<file path="src/rtl/instr_fetch_unit.sv">
// Instruction fetch unit: issues imem word reads, buffers returns, feeds decode.
// Define FETCH_PERF_CNT_EN to add fetch_count/discard_count counters.
module instr_fetch_unit #(
  parameter int unsigned       ADDR_W     = 32,
  parameter int unsigned       DATA_W     = 32,
  parameter logic [ADDR_W-1:0] RESET_PC   = '0,
  parameter int unsigned       FIFO_DEPTH = 2
) (
  input  logic              clk,
  input  logic              reset,
  input  logic              redirect_valid,
  input  logic [ADDR_W-1:0] redirect_pc,
  output logic              imem_req,
  output logic [ADDR_W-1:0] imem_addr,
  input  logic              imem_gnt,
  input  logic              imem_rvalid,
  input  logic [DATA_W-1:0] imem_rdata,
  output logic              instr_valid,
  input  logic              instr_ready,
  output logic [DATA_W-1:0] instr,
  output logic [ADDR_W-1:0] instr_pc
`ifdef FETCH_PERF_CNT_EN
  ,
  output logic [31:0]       fetch_count,
  output logic [31:0]       discard_count
`endif
);

  localparam int unsigned PTR_W = $clog2(FIFO_DEPTH);
  localparam int unsigned CNT_W = PTR_W + 1;
  localparam logic [CNT_W:0] DEPTH_C = (CNT_W+1)'(FIFO_DEPTH);

  typedef enum logic {BOOT, RUN} state_t;

  state_t            state;
  logic [ADDR_W-1:0] fetch_pc;
  logic [ADDR_W-1:0] resp_pc;
  logic [CNT_W-1:0]  outstanding;
  logic [CNT_W-1:0]  discard;
  logic [CNT_W-1:0]  fifo_count;
  logic [PTR_W-1:0]  wr_ptr;
  logic [PTR_W-1:0]  rd_ptr;
  logic [DATA_W-1:0] data_q [FIFO_DEPTH];
  logic [ADDR_W-1:0] pc_q   [FIFO_DEPTH];

  logic              run;
  logic              redir;
  logic              accept;
  logic              resp;
  logic              drop;
  logic              push;
  logic              pop;
  logic [CNT_W:0]    credit;
  logic [CNT_W-1:0]  out_nx;
  logic [CNT_W-1:0]  dis_nx;
  logic [ADDR_W-1:0] redir_pc;

  assign run      = (state == RUN);
  assign redir    = run && redirect_valid;
  assign redir_pc = {redirect_pc[ADDR_W-1:2], 2'b00};
  assign credit   = {1'b0, outstanding} + {1'b0, fifo_count};

  assign imem_req  = run && !redirect_valid && (credit < DEPTH_C);
  assign imem_addr = fetch_pc;

  assign accept = imem_req && imem_gnt;
  assign resp   = run && imem_rvalid;
  assign drop   = resp && (discard != '0);
  assign push   = resp && (discard == '0) && !redir;

  assign instr_valid = (fifo_count != '0);
  assign instr       = data_q[rd_ptr];
  assign instr_pc    = pc_q[rd_ptr];
  assign pop         = instr_valid && instr_ready && !redir;

  assign out_nx = outstanding + CNT_W'(accept) - CNT_W'(resp);

  // Stale responses still in flight after a redirect are counted off here.
  always_comb begin
    dis_nx = discard;
    if (redir)
      dis_nx = out_nx;
    else if (drop)
      dis_nx = discard - 1'b1;
  end

  always_ff @(posedge clk or negedge reset) begin
    if (!reset) begin
      state       <= BOOT;
      fetch_pc    <= RESET_PC;
      resp_pc     <= RESET_PC;
      outstanding <= '0;
      discard     <= '0;
      fifo_count  <= '0;
      wr_ptr      <= '0;
      rd_ptr      <= '0;
      for (int i = 0; i < FIFO_DEPTH; i++) begin
        data_q[i] <= '0;
        pc_q[i]   <= '0;
      end
    end else begin
      if (state == BOOT)
        state <= RUN;
      outstanding <= out_nx;
      discard     <= dis_nx;
      if (redir) begin
        fetch_pc   <= redir_pc;
        resp_pc    <= redir_pc;
        fifo_count <= '0;
        wr_ptr     <= '0;
        rd_ptr     <= '0;
      end else begin
        if (accept)
          fetch_pc <= fetch_pc + ADDR_W'(4);
        if (push) begin
          data_q[wr_ptr] <= imem_rdata;
          pc_q[wr_ptr]   <= resp_pc;
          wr_ptr         <= wr_ptr + 1'b1;
          resp_pc        <= resp_pc + ADDR_W'(4);
        end
        if (pop)
          rd_ptr <= rd_ptr + 1'b1;
        fifo_count <= fifo_count + CNT_W'(push) - CNT_W'(pop);
      end
    end
  end

`ifdef FETCH_PERF_CNT_EN
  always_ff @(posedge clk or negedge reset) begin
    if (!reset) begin
      fetch_count   <= '0;
      discard_count <= '0;
    end else begin
      if (push)
        fetch_count <= fetch_count + 32'd1;
      if (resp && !push)
        discard_count <= discard_count + 32'd1;
    end
  end
`endif

  a_rvalid_credit: assert property (
    @(posedge clk) disable iff (!reset)
    imem_rvalid |-> (outstanding != '0));

endmodule

</file>
<file path="config.mk">
export PLATFORM = ihp-sg13g2
export DESIGN_NAME = instr_fetch_unit
export DESIGN_NICKNAME = d
export VERILOG_FILES = /design/src/rtl/instr_fetch_unit.sv
export SDC_FILE = /design/constraint.sdc
export NUM_CORES = 1
export LEC_CHECK = 0
export ABC_AREA = 0
export BUFFER_PORTS_ARGS = -buffer_cell sg13g2_buf_2
export CELL_PAD_IN_SITES_DETAIL_PLACEMENT = 0
export CELL_PAD_IN_SITES_GLOBAL_PLACEMENT = 1
export CORE_UTILIZATION = 45
export CTS_BUF_LIST = sg13g2_buf_4 sg13g2_buf_8
export DETAILED_ROUTE_END_ITERATION = 6
export PLACE_DENSITY = 0.75
export SETUP_SLACK_MARGIN = 0.4
export SYNTH_ARGS = -nofsm -noshare
export SYNTH_HDL_FRONTEND = slang
export SYNTH_SLANG_ARGS = --single-unit
</file>
<file path="constraint.sdc">
create_clock -name clk -period 1.49 [get_ports clk]
set_input_delay 0.298 -clock clk [delete_from_list [all_inputs] [get_ports clk]]
set_output_delay 0.298 -clock clk [all_outputs]
set_load 0.03 [all_outputs]
</file>
== Word level (Yosys, flattened, before mapping) ==
Cells that the tools add are included.

* Logic and storage cells: 71
* Register bits after elaboration: 201
* Bits of input ports: 70
* Output and inout bits: 98

* Magnitude comparators: 4
* Reductions and logical operators: 21
* $add $sub $neg: 10
* Bitwise gates (word level): 3
* Multiplexer cells: 21

{| class="wikitable"
|+ Operator list
! operator !! count
|-
| two-way mux 32 bit || 11
|-
| bitwise mux 64 bit || 2
|-
| adder 32 x 3 -> 32 bit (second input constant) || 2
|-
| demux 32 bit (select 1 bit) || 1
|-
| nonzero test 2 bit || 6
|-
| logical AND 1 bit || 11
|-
| two-way mux 2 bit || 3
|-
| adder 2 x 1 -> 2 bit || 2
|-
| greater-or-equal comparator 2 bit (second input constant) || 2
|-
| two-way mux 1 bit || 4
|-
| NOT 1 -> 2 bit || 2
|-
| subtractor 2 x 1 -> 2 bit || 2
|-
| adder 2 x 2 -> 3 bit || 1
|-
| less-than comparator 3 x 2 -> 1 bit (second input constant) || 1
|-
| adder 1 bit (second input constant) || 2
|-
| zero test 1 bit || 2
|-
| zero test 2 bit || 1
|-
| less-than comparator 2 x 1 -> 1 bit (second input constant) || 1
|-
| AND reduction 2 bit || 1
|-
| subtractor 2 x 1 -> 2 bit (second input constant) || 1
|-
| NOT 1 bit || 1
|}

== Longest topological paths before layout ==
Gate-level depths: netlist (run 1).

* Word-level depth: 7
* Depth in mapped cells: 10
* Mapped depth without buffers: 5

== Least setup slack after synthesis (run 1) ==
No wires, ideal clock.

* Path type: register -> register
* Start point: reg fetch_pc[2], in the netlist imem_addr[2]
* End point: reg fetch_pc[31], in the netlist imem_addr[31]
* Data required time: 1,368 ps
* Setup time: 122 ps
* Setup slack: 44 ps
* Path buffers: 2
* Period minus slack after synthesis: 1,446 ps
* Arrival: 1,324 ps
* Stages on the path, launching flop included: 8
* Cell sequence: dfrbpq_1 > buf_8 > and4_1 > buf_8 > nand2_2 > nor4_2 > and4_1 > mux2_1

* Longest elaborated chain between the ends: 3

{| class="wikitable"
|+ RTL lines
! element !! line !! text
|-
| from (decl) || 36 || <nowiki>logic [ADDR_W-1:0] fetch_pc;</nowiki>
|-
| from (signal assigned) || 107 || <nowiki>fetch_pc <= redir_pc;</nowiki>
|-
| from (signal assigned) || 114 || <nowiki>fetch_pc <= fetch_pc + ADDR_W'(4);</nowiki>
|-
| adder 32 x 3 -> 32 bit || 114 ||
|-
| two-way mux 32 bit || 113 || <nowiki>if (accept)</nowiki>
|-
| two-way mux 32 bit || 106 || <nowiki>if (redir) begin</nowiki>
|}

Every way passes these cells. The select of a mux whose other input is x is not followed.
A chain may end at the register's enable or synchronous reset.

== Worst setup path in the final report (run 1) ==
* Start point: reg rd_ptr
* End point: out instr_pc[21]

* Longest elaborated chain between the ends: 4

{| class="wikitable"
|+ RTL lines
! element !! line !! text
|-
| from (decl) || 42 || <nowiki>logic [PTR_W-1:0] rd_ptr;</nowiki>
|-
| from (signal assigned) || 122 || <nowiki>rd_ptr <= rd_ptr + 1'b1;</nowiki>
|-
| NOT 1 -> 2 bit (not written as such) || 73 || <nowiki>assign instr_pc = pc_q[rd_ptr];</nowiki>
|-
| two-way mux 32 bit (not written as such) (3 in a row) || 73 ||
|-
| to (decl) || 21 || <nowiki>output logic [ADDR_W-1:0] instr_pc</nowiki>
|}

Every way passes these cells. The select of a mux whose other input is x is not followed.

==> summary.txt, run 1 <==
crit path max fanout -> 7
DR vias -> 7,117
number of diodes -> 0
Clock Latency Late Sink -> 310 ps
antenna-violating nets left -> 0
startpoint types -> register
CTS Buf Count -> 49
LEAKAGE -> 1032 nW
Post-Syn Area per Cell -> 21.16 sq um
crit path kind -> reg2out
drt first pass iters -> 4
top sig layer -> Metal5
worst slew pin tran -> 245.7 ps
initial core utilization -> 46.29%
Core Footprint -> 36,470 sq um
ys flop type -> dfrbpq_1
Clock Power Share -> 18.5%
Post-CTS Hold Buffers -> 0
Sw Share -> 24.83%
GRT Total Usage -> 9.088%
DRC viols -> 0
pins over their fanout limit -> 1
CTS clk-pin slew, worst paths -> 30 ps
Rel. slew slack -> 90.20%
combinational share of power -> 33.3%
WL final -> 36,810 um
worst hold path depth -> 3
fin crit period -> 1357 ps
HPWL Detailed -> 26,070 um
r2r worst-path depth -> 8
Metal4 WL -> 948 um
VDD IR max -> 9.449 mV
CTS tree -> built
ranking of synthesized cells by area -> dfrbpq_1 (56%), mux2_1 (20%), xnor2_1 (3.3%)
Ys Warns -> 1
Final period util -> 91.07%
Internal Power -> 15.71 mW
XOR/XNOR share of the synthesized area -> 3.955%
final hold vios -> 0
num rows -> 50
Post-Syn Instances -> 798
die area -> 52,300 sq um
layout cell share with drive strength beyond 1 -> 38.09%
WP data required -> 1190 ps
CTS Sinks -> 193
P_sw -> 5.191 mW
combinational family with the most area after synthesis -> multiplexers
Yosys top cell area share -> 56.00%
Synth area leader -> dfrbpq_1
initial antenna violation count -> 0
Iter 0 DRT Violations -> 281
final std cells w/o fill -> 1,184
crit path DAT -> 1060 ps
clock tree buffer depth -> 3
most common cell in the netlist -> dfrbpq_1
clk root buf -> buf_8
Placed Cells -> 1,015
failing checks -> max-fanout violations
Post-layout nets -> 1,252
Final Setup Violations -> 0
routed len/inst -> 31.09 um
post-route setup TNS -> 0 ps
max-cap violation count -> 0
global-route wire length before repair -> 54,600 um
pin count of the biggest net entering global routing -> 17
H-Tree Depth -> 5
outcome -> finished, violations left
Slew Limit Fails -> 0
tap cells -> 0
WL Metal3 -> 16,200 um
Die Span Y -> 228.7 um
Min-Delay Path Class -> in2reg
Syn Std Cell Area -> 16,880 sq um
Compound-Gate Fraction of Synth Area -> 5.051%
crit path capture type -> primary output
io pins -> 168
total gr overflow -> 0
Seq cells post-synth -> 193
Final GP Congestion -> 0.5549
simple-gate area share of the yosys netlist -> 10.71%
Reg power frac -> 48.2%
post-synthesis sequential area ratio -> 56.00%
vias in the first global route -> 7,631
PD cells -> 876.6 nW/um^2
Yosys cell types -> 30
Setup Skew -> 9.001 ps
Buffers on Ports -> 161
Max Freq -> 737.0 MHz
post-DR vias/cell -> 6.011
wire length on Metal2 -> 19,650 um
DIE WIDTH -> 228.7 um
unrepaired setup endpoints after global routing -> true
top cells by count, synth -> dfrbpq_1 (193), mux2_1 (183), a21oi_1 (54), nor2_1 (51)
multiplexer share of the synthesized area -> 19.67%
area delta synth->final -> 41.24%
filler instances -> 1,624
==> layer usage <==
metal | global-route usage [%] | up-vias
Metal5 | 0 | -
Metal1 | - | 3733
Metal4 | 0.2257 | 2
Metal2 | 22.18 | 3234
Metal3 | 14.68 | 148
==> kinds of logic (layout without fill, tap and decap cells) <==
family          count (synthesis)  after routing
other cells                     2              5
simple gates                  199            199
flops                         193            193
mux                           183            183
buf+inv                        86            469
xor+xnor                       46             46
compound gates                 89             89
==> placed cells by master (no fill, tap or decap), types with 14 or more instances in the layout <==
cell type,n
o21ai_1,24
buf_8,104
buf_4,75
a21oi_1,48
buf_16,35
buf_1,102
mux2_1,183
nor4_2,24
dfrbpq_2,31
buf_2,133
nand3_1,23
nand2_1,20
dfrbpq_1,162
xnor2_1,38
inv_1,20
nor2_1,44
nand2_2,14
==> repair_timing <==
item / 4_1_cts / 5_1_grt
setup buffers: 77 / 39
setup endpoints to repair: 248 / 267
resized for setup: 223 / 101
pin swaps: 53 / 50
==> cell type report <==
| cell class | count | area [sq um] | share of cell area [%] |
|---|---|---|---|
| sequential | 193 | 9511 | 39.89 |
| multi-input combinational | 517 | 7112 | 29.83 |
| timing repair buffer | 400 | 5920 | 24.83 |
| clock buffer | 49 | 1156 | 4.847 |
| inverter | 16 | 87.09 | 0.3652 |
| tie | 5 | 36.29 | 0.1522 |
| clock inverter | 4 | 21.77 | 0.09131 |
==> final timing paths <==
check / from / endpoint / slack, ps
worst max-delay path: rd_ptr / instr_pc[21] / 130
worst min-delay path: redirect_pc[7] / resp_pc[7] / 170
worst max register to register: imem_addr[2] / imem_addr[12] / 210
worst min register to register: pc_q[28] / pc_q[28] / 280
max in group asynchronous: reset / pc_q[9] / 660
min in group asynchronous: reset / pc_q[27] / 270
==> power by group through the flow <==
| stage | Sequential [mW] | Clock, mW | Combinational [mW] |
|---|---|---|---|
| 6_report | 10.1 | 3.87 | 6.96 |
| 3_5_place_dp | 10.1 | 0 | 5.34 |
| 5_1_grt | 10.2 | 4.14 | 7.43 |
| 2_1_floorplan | 9.94 | 0 | 3.77 |
| 4_1_cts | 10.1 | 3.90 | 6.54 |
| 3_3_place_gp | 10.1 | 0 | 5.29 |
==> worst max-delay path, cell delays in order, from the launching register on <==
cell      delay (ps)
dfrbpq_2         230
buf_8            100
buf_16            70
buf_16            80
mux2_1           170
buf_4            100
==> metrics by stage <==
stage | setup WS, ps | utilization [%] | hold WS, ps | instance area (sq um) | total power, mW
after floorplan | 127.2 | - | 263.3 | 17670 | 13.71
after global placement | 62.02 | 52.64 | 272.2 | 19200 | 15.40
after detailed placement | 40.28 | 52.64 | 277.2 | 19200 | 15.48
after CTS | 104.5 | 62.33 | 141.3 | 22730 | 20.51
after global routing | 45.45 | 65.38 | 142.3 | 23840 | 21.78
final | 133.1 | 65.38 | 171.2 | 23840 | 20.90
==> sequential cells by signal, indices dropped and copies added (netlist names) <==
name	count
data_q	64
discard	2
fifo_count	2
imem_addr	30
outstanding	2
pc_q	60
rd_ptr	1
resp_pc	30
run	1
wr_ptr	1
Power figures use the tool's default switching activity.
==> run 2: changes to the inputs <==
--- a/config.mk
+++ b/config.mk
@@ -9,10 +9,10 @@
 export BUFFER_PORTS_ARGS = -buffer_cell sg13g2_buf_2
 export CELL_PAD_IN_SITES_DETAIL_PLACEMENT = 0
 export CELL_PAD_IN_SITES_GLOBAL_PLACEMENT = 1
-export CORE_UTILIZATION = 45
+export CORE_UTILIZATION = 35
 export CTS_BUF_LIST = sg13g2_buf_4 sg13g2_buf_8
 export DETAILED_ROUTE_END_ITERATION = 6
-export PLACE_DENSITY = 0.75
+export PLACE_DENSITY = 0.6
 export SETUP_SLACK_MARGIN = 0.4
 export SYNTH_ARGS = -nofsm -noshare
 export SYNTH_HDL_FRONTEND = slang
==> run 2 against run 1 <==
Compared with the run above:
- die area increased by 24%
- sequential cell count unchanged
- critical endpoint is now imem_addr[31]
- via count fell by 3.0%
- register-to-register slack got worse by 50 ps
- sequential share of layout area grew 0.34 points
- critical path type is now reg2reg
- combinational power fell by 1%
- global-route usage shrank 1.7 points
- count of clock-buffer cells in the layout unchanged
- the run still ends with max-fanout violations unresolved
==> summary.txt, run 2 (synthesis gave the netlist of run 1 again) <==
Clock Power Share -> 18.6%
Slew Limit Fails -> 0
DIE WIDTH -> 254.6 um
pins over their fanout limit -> 1
Post-CTS Hold Buffers -> 0
PD cells -> 879.7 nW/um^2
VDD IR max -> 8.914 mV
worst slew pin tran -> 227.6 ps
crit path kind -> reg2reg
number of diodes -> 0
final hold vios -> 0
crit path capture type -> register
drt first pass iters -> 4
combinational share of power -> 33.1%
most common cell after layout, fill and taps aside -> mux2_1
wire length on Metal2 -> 18,850 um
Final Cell Area -> 23,610 sq um
outcome -> finished, violations left
filler instances -> 2,613
Largest regs -> data_q (64), pc_q (60)
WL Metal3 -> 17,410 um
Final period util -> 89.52%
CTS tree -> built
antenna-violating nets left -> 0
post-route setup TNS -> 0 ps
P_sw -> 5.121 mW
placed instance area -> 19,340 sq um
layout cell share with drive strength beyond 1 -> 37.87%
WP data required -> 1680 ps
CTS clk-pin slew, worst paths -> 30 ps
Core Footprint -> 47,260 sq um
initial antenna violation count -> 0
WL final -> 36,660 um
Clock Latency Late Sink -> 310 ps
Tot Pwr -> 20.77 mW
Min-Delay Path Class -> in2reg
most frequent cells in the layout -> mux2_1 (182), dfrbpq_1 (169), buf_2 (129)
Buffers on Ports -> 161
CTS Buf Count -> 49
crit path max fanout -> 5
tap cells -> 0
LEAKAGE -> 1687 nW
Reg power frac -> 48.2%
largest register by flop count -> data_q
Setup Skew -> 10.14 ps
num rows -> 57
Final GP Congestion -> 0.5267
max-cap violation count -> 0
global-route wire length before repair -> 54,660 um
clk root buf -> buf_8
DR vias -> 6,904
fin crit period -> 1334 ps
Metal4 WL -> 402 um
startpoint types -> register
clock tree buffer depth -> 3
Iter 0 DRT Violations -> 266
Sw Share -> 24.65%
CTS Sinks -> 193
io pins -> 168
unrepaired setup endpoints after global routing -> true
initial core utilization -> 35.72%
post-DR vias/cell -> 5.876
GRT Total Usage -> 7.353%
DRC viols -> 0
H-Tree Depth -> 5
area delta synth->final -> 39.87%
crit path DAT -> 1520 ps
failing checks -> max-fanout violations
die area -> 64,840 sq um
Internal Power -> 15.65 mW
HPWL Detailed -> 27,570 um
pin count of the biggest net entering global routing -> 17
Post-layout nets -> 1,245
Die Span Y -> 254.6 um
Final Setup Violations -> 0
Rel. slew slack -> 90.92%
Max Freq -> 749.7 MHz
number of flip-flops in the largest register -> 64
total gr overflow -> 0
vias in the first global route -> 7,613
routed len/inst -> 31.20 um
## run 2: cell types whose count changed in the layout (fill, tap and decap cells not counted), sizes merged
cell,change
buf,-7
inv,-2
## run 2: power groups by stage
stage,registers (mW),clock network [mW],logic [mW]
final,10.0,3.87,6.88
after global routing,10.2,4.18,7.36
after CTS,10.0,3.95,6.77
after detailed placement,10.1,0,5.45
after global placement,10.1,0,5.44
after floorplan,9.94,0,3.77
## run 2: worst paths after layout
kind / from / endpoint / slack [ps] / cells after the start
hold reg to reg: pc_q[24] / pc_q[24] / 280 / 2
max in group asynchronous: reset / imem_addr[7] / 780 / 4
setup / recovery: imem_addr[20] / imem_addr[31] / 160 / 6
setup reg to reg: imem_addr[20] / imem_addr[31] / 160 / 6
min in group asynchronous: reset / data_q[36] / 380 / 2
hold / removal: redirect_pc[7] / resp_pc[7] / 180 / 3
## run 2: worst max-delay path, stage by stage, from the launching register on
cell and delay (ps):
dfrbpq_1 180, and4_1 200, nand3_1 130, nor4_2 200, buf_8 130, and4_1 190
mux2_1 170
## run 2: timing repair
item / 4_1_cts / 5_1_grt
pin swaps: 21 / 57
setup endpoints to repair: 253 / 263
gates resized for setup: 210 / 119
setup buffers: 54 / 38
## run 2: layout make-up
type                            count  area [sq um]  area share, %
Multi-Input combinational cell    517          7134          30.21
Timing Repair Buffer              393          5692          24.10
Clock buffer                       49          1156          4.894
Inverter                           16         87.09         0.3688
Sequential cell                   193          9498          40.22
Tie cell                            5         36.29         0.1537
Clock inverter                      2         10.89        0.04610
## run 2: metrics by stage
step	util, %	hold slack, ps	worst slack, ps	cells
after floorplan	-	263.3	127.2	801
after global placement	40.90	271.2	62.12	1031
after detailed placement	40.92	280.1	-140.4	1032
after CTS	47.45	158.5	142.4	1137
after global routing	49.96	157.8	90.98	1175
final	49.96	181.0	156.1	1175
## run 2: routing by layer
metal   share of wire [%]  GRT usage [%]  up-vias
Metal5                  0              0        -
Metal4                1.1         0.1133        0
Metal3                 47          12.69       57
Metal2                 51          17.01     3129
Metal1                  -              -     3718
==> run 3: changes to the inputs <==
--- a/config.mk
+++ b/config.mk
@@ -6,7 +6,7 @@
 export NUM_CORES = 1
 export LEC_CHECK = 0
 export ABC_AREA = 0
-export BUFFER_PORTS_ARGS = -buffer_cell sg13g2_buf_2
+export BUFFER_PORTS_ARGS = -buffer_cell sg13g2_buf_4
 export CELL_PAD_IN_SITES_DETAIL_PLACEMENT = 0
 export CELL_PAD_IN_SITES_GLOBAL_PLACEMENT = 1
 export CORE_UTILIZATION = 35
==> run 3 against run 2 <==
Compared with the run above:
- the run still ends with max-fanout violations unresolved
- clock skew decreased by 3.9 ps
- count of clock-buffer cells in the layout unchanged
- sequential cell count unchanged
- clock power about the same
- core utilization increased by 0.86 points
- via count increased by 0.14%
- maximum frequency decreased by 0.35%
- critical path depth decreased by 2
- critical path type is now reg2out
- critical endpoint is now instr_pc[17]
- largest cell class unchanged
==> summary.txt, run 3 (synthesis gave the netlist of run 1 again) <==
max-cap violation count -> 0
VDD IR max -> 11.16 mV
Clock Latency Late Sink -> 310 ps
Post-layout nets -> 1,246
dpl ws -> 82.18 ps
failing checks -> max-fanout violations
most common cell after layout, fill and taps aside -> mux2_1
Final period util -> 89.84%
worst slew pin tran -> 242.3 ps
pins over their fanout limit -> 1
CTS clk-pin slew, worst paths -> 30 ps
Hold Slack -> 164.2 ps
antenna-violating nets left -> 0
vias in the first global route -> 7,636
routed len/inst -> 31.43 um
crit path DAT -> 1040 ps
WL final -> 36,960 um
crit path max fanout -> 8
initial antenna violation count -> 0
WP data required -> 1190 ps
Final Setup Violations -> 0
layout cell share with drive strength beyond 1 -> 37.93%
HPWL Detailed -> 27,690 um
GRT Total Usage -> 7.481%
CTS tree -> built
Setup Skew -> 6.204 ps
Final GP Congestion -> 0.5303
CTS Buf Count -> 49
Min-Delay Path Class -> in2reg
Post-CTS Hold Buffers -> 0
LEAKAGE -> 1681 nW
clk root buf -> buf_8
initial core utilization -> 35.72%
total gr overflow -> 0
DIE WIDTH -> 254.6 um
largest register by flop count -> data_q
Max Freq -> 747.0 MHz
fin util -> 50.82%
io pins -> 168
final hold vios -> 0
startpoint types -> register
num rows -> 57
Rel. slew slack -> 90.34%
pin count of the biggest net entering global routing -> 17
global-route wire length before repair -> 55,670 um
Die Span Y -> 254.6 um
Core Footprint -> 47,260 sq um
Iter 0 DRT Violations -> 309
DR vias -> 6,914
tap cells -> 0
Largest regs -> data_q (64), pc_q (60)
H-Tree Depth -> 5
fin crit period -> 1339 ps
Tot Pwr -> 20.97 mW
crit path capture type -> primary output
setup ws final -> 151.3 ps
outcome -> finished, violations left
crit path kind -> reg2out
Buffers on Ports -> 161
CTS Sinks -> 193
die area -> 64,840 sq um
number of flip-flops in the largest register -> 64
PD cells -> 872.9 nW/um^2
unrepaired setup endpoints after global routing -> true
clock tree buffer depth -> 3
area delta synth->final -> 42.28%
DRC viols -> 0
most frequent cells in the layout -> mux2_1 (180), dfrbpq_1 (166), buf_4 (159)
drt first pass iters -> 4
number of diodes -> 0
post-DR vias/cell -> 5.879
post-route setup TNS -> 0 ps
Slew Limit Fails -> 0
==> run 3: cell count changes in the layout (fill, tap and decap cells not counted), sizes merged <==
cell	previous run	this run
buf	442	443
==> run 3: path summary, 6_finish.rpt <==
path / start / endpoint / slack, ps / cells after the start
max in group asynchronous: reset / resp_pc[2] / 740 / 3
max reg2reg: imem_addr[2] / imem_addr[31] / 260 / 6
min reg2reg: pc_q[9] / pc_q[9] / 280 / 2
min in group asynchronous: reset / pc_q[25] / 360 / 2
min: redirect_pc[2] / resp_pc[2] / 160 / 3
max: rd_ptr / instr_pc[17] / 150 / 4
==> run 3: power breakdown <==
group	total, mW	switching [mW]	internal [mW]
logic	7.07	3.02	4.05
clock network	3.87	1.46	2.41
registers	10.0	0.654	9.37
total	21.0	5.13	15.8
==> run 3: critical path: stages (launching register included) <==
cell      delay [ps]
dfrbpq_2         240
buf_16           120
buf_16            80
mux2_2           190
buf_8             90
==> run 3: area by class of cell <==
type | count | area, sq um
Timing Repair Buffer | 394 | 6076
Sequential cell | 193 | 9504
Inverter | 16 | 87.09
Fill cell | 2553 | 23240
Clock inverter | 2 | 10.89
Clock buffer | 49 | 1156
Tie cell | 5 | 36.29
Multi-Input combinational cell | 517 | 7151
==> run 3: stage by stage <==
| stage | cells | area (sq um) |
|---|---|---|
| 6_report | 1176 | 24020 |
| 5_1_grt | 1176 | 24020 |
| 4_1_cts | 1138 | 22610 |
| 3_5_place_dp | 1022 | 20060 |
| 3_3_place_gp | 1022 | 20060 |
| 2_1_floorplan | 801 | 17670 |
==> run 3: timing repair <==
item,CTS,global route
pin swaps,35,58
setup endpoints to repair,244,263
resized for setup,124,134
gates cloned,0,0
setup buffers,65,38
==> run 3: layer usage <==
layer / track usage (%) / wire, um / share of wire (%) / up-vias
Metal5: 0 / 0 / 0 / -
Metal4: 0.006667 / 399 / 1.1 / 0
Metal3: 12.65 / 17420 / 47 / 71
Metal2: 17.73 / 19150 / 52 / 3113
Metal1: - / - / - / 3730
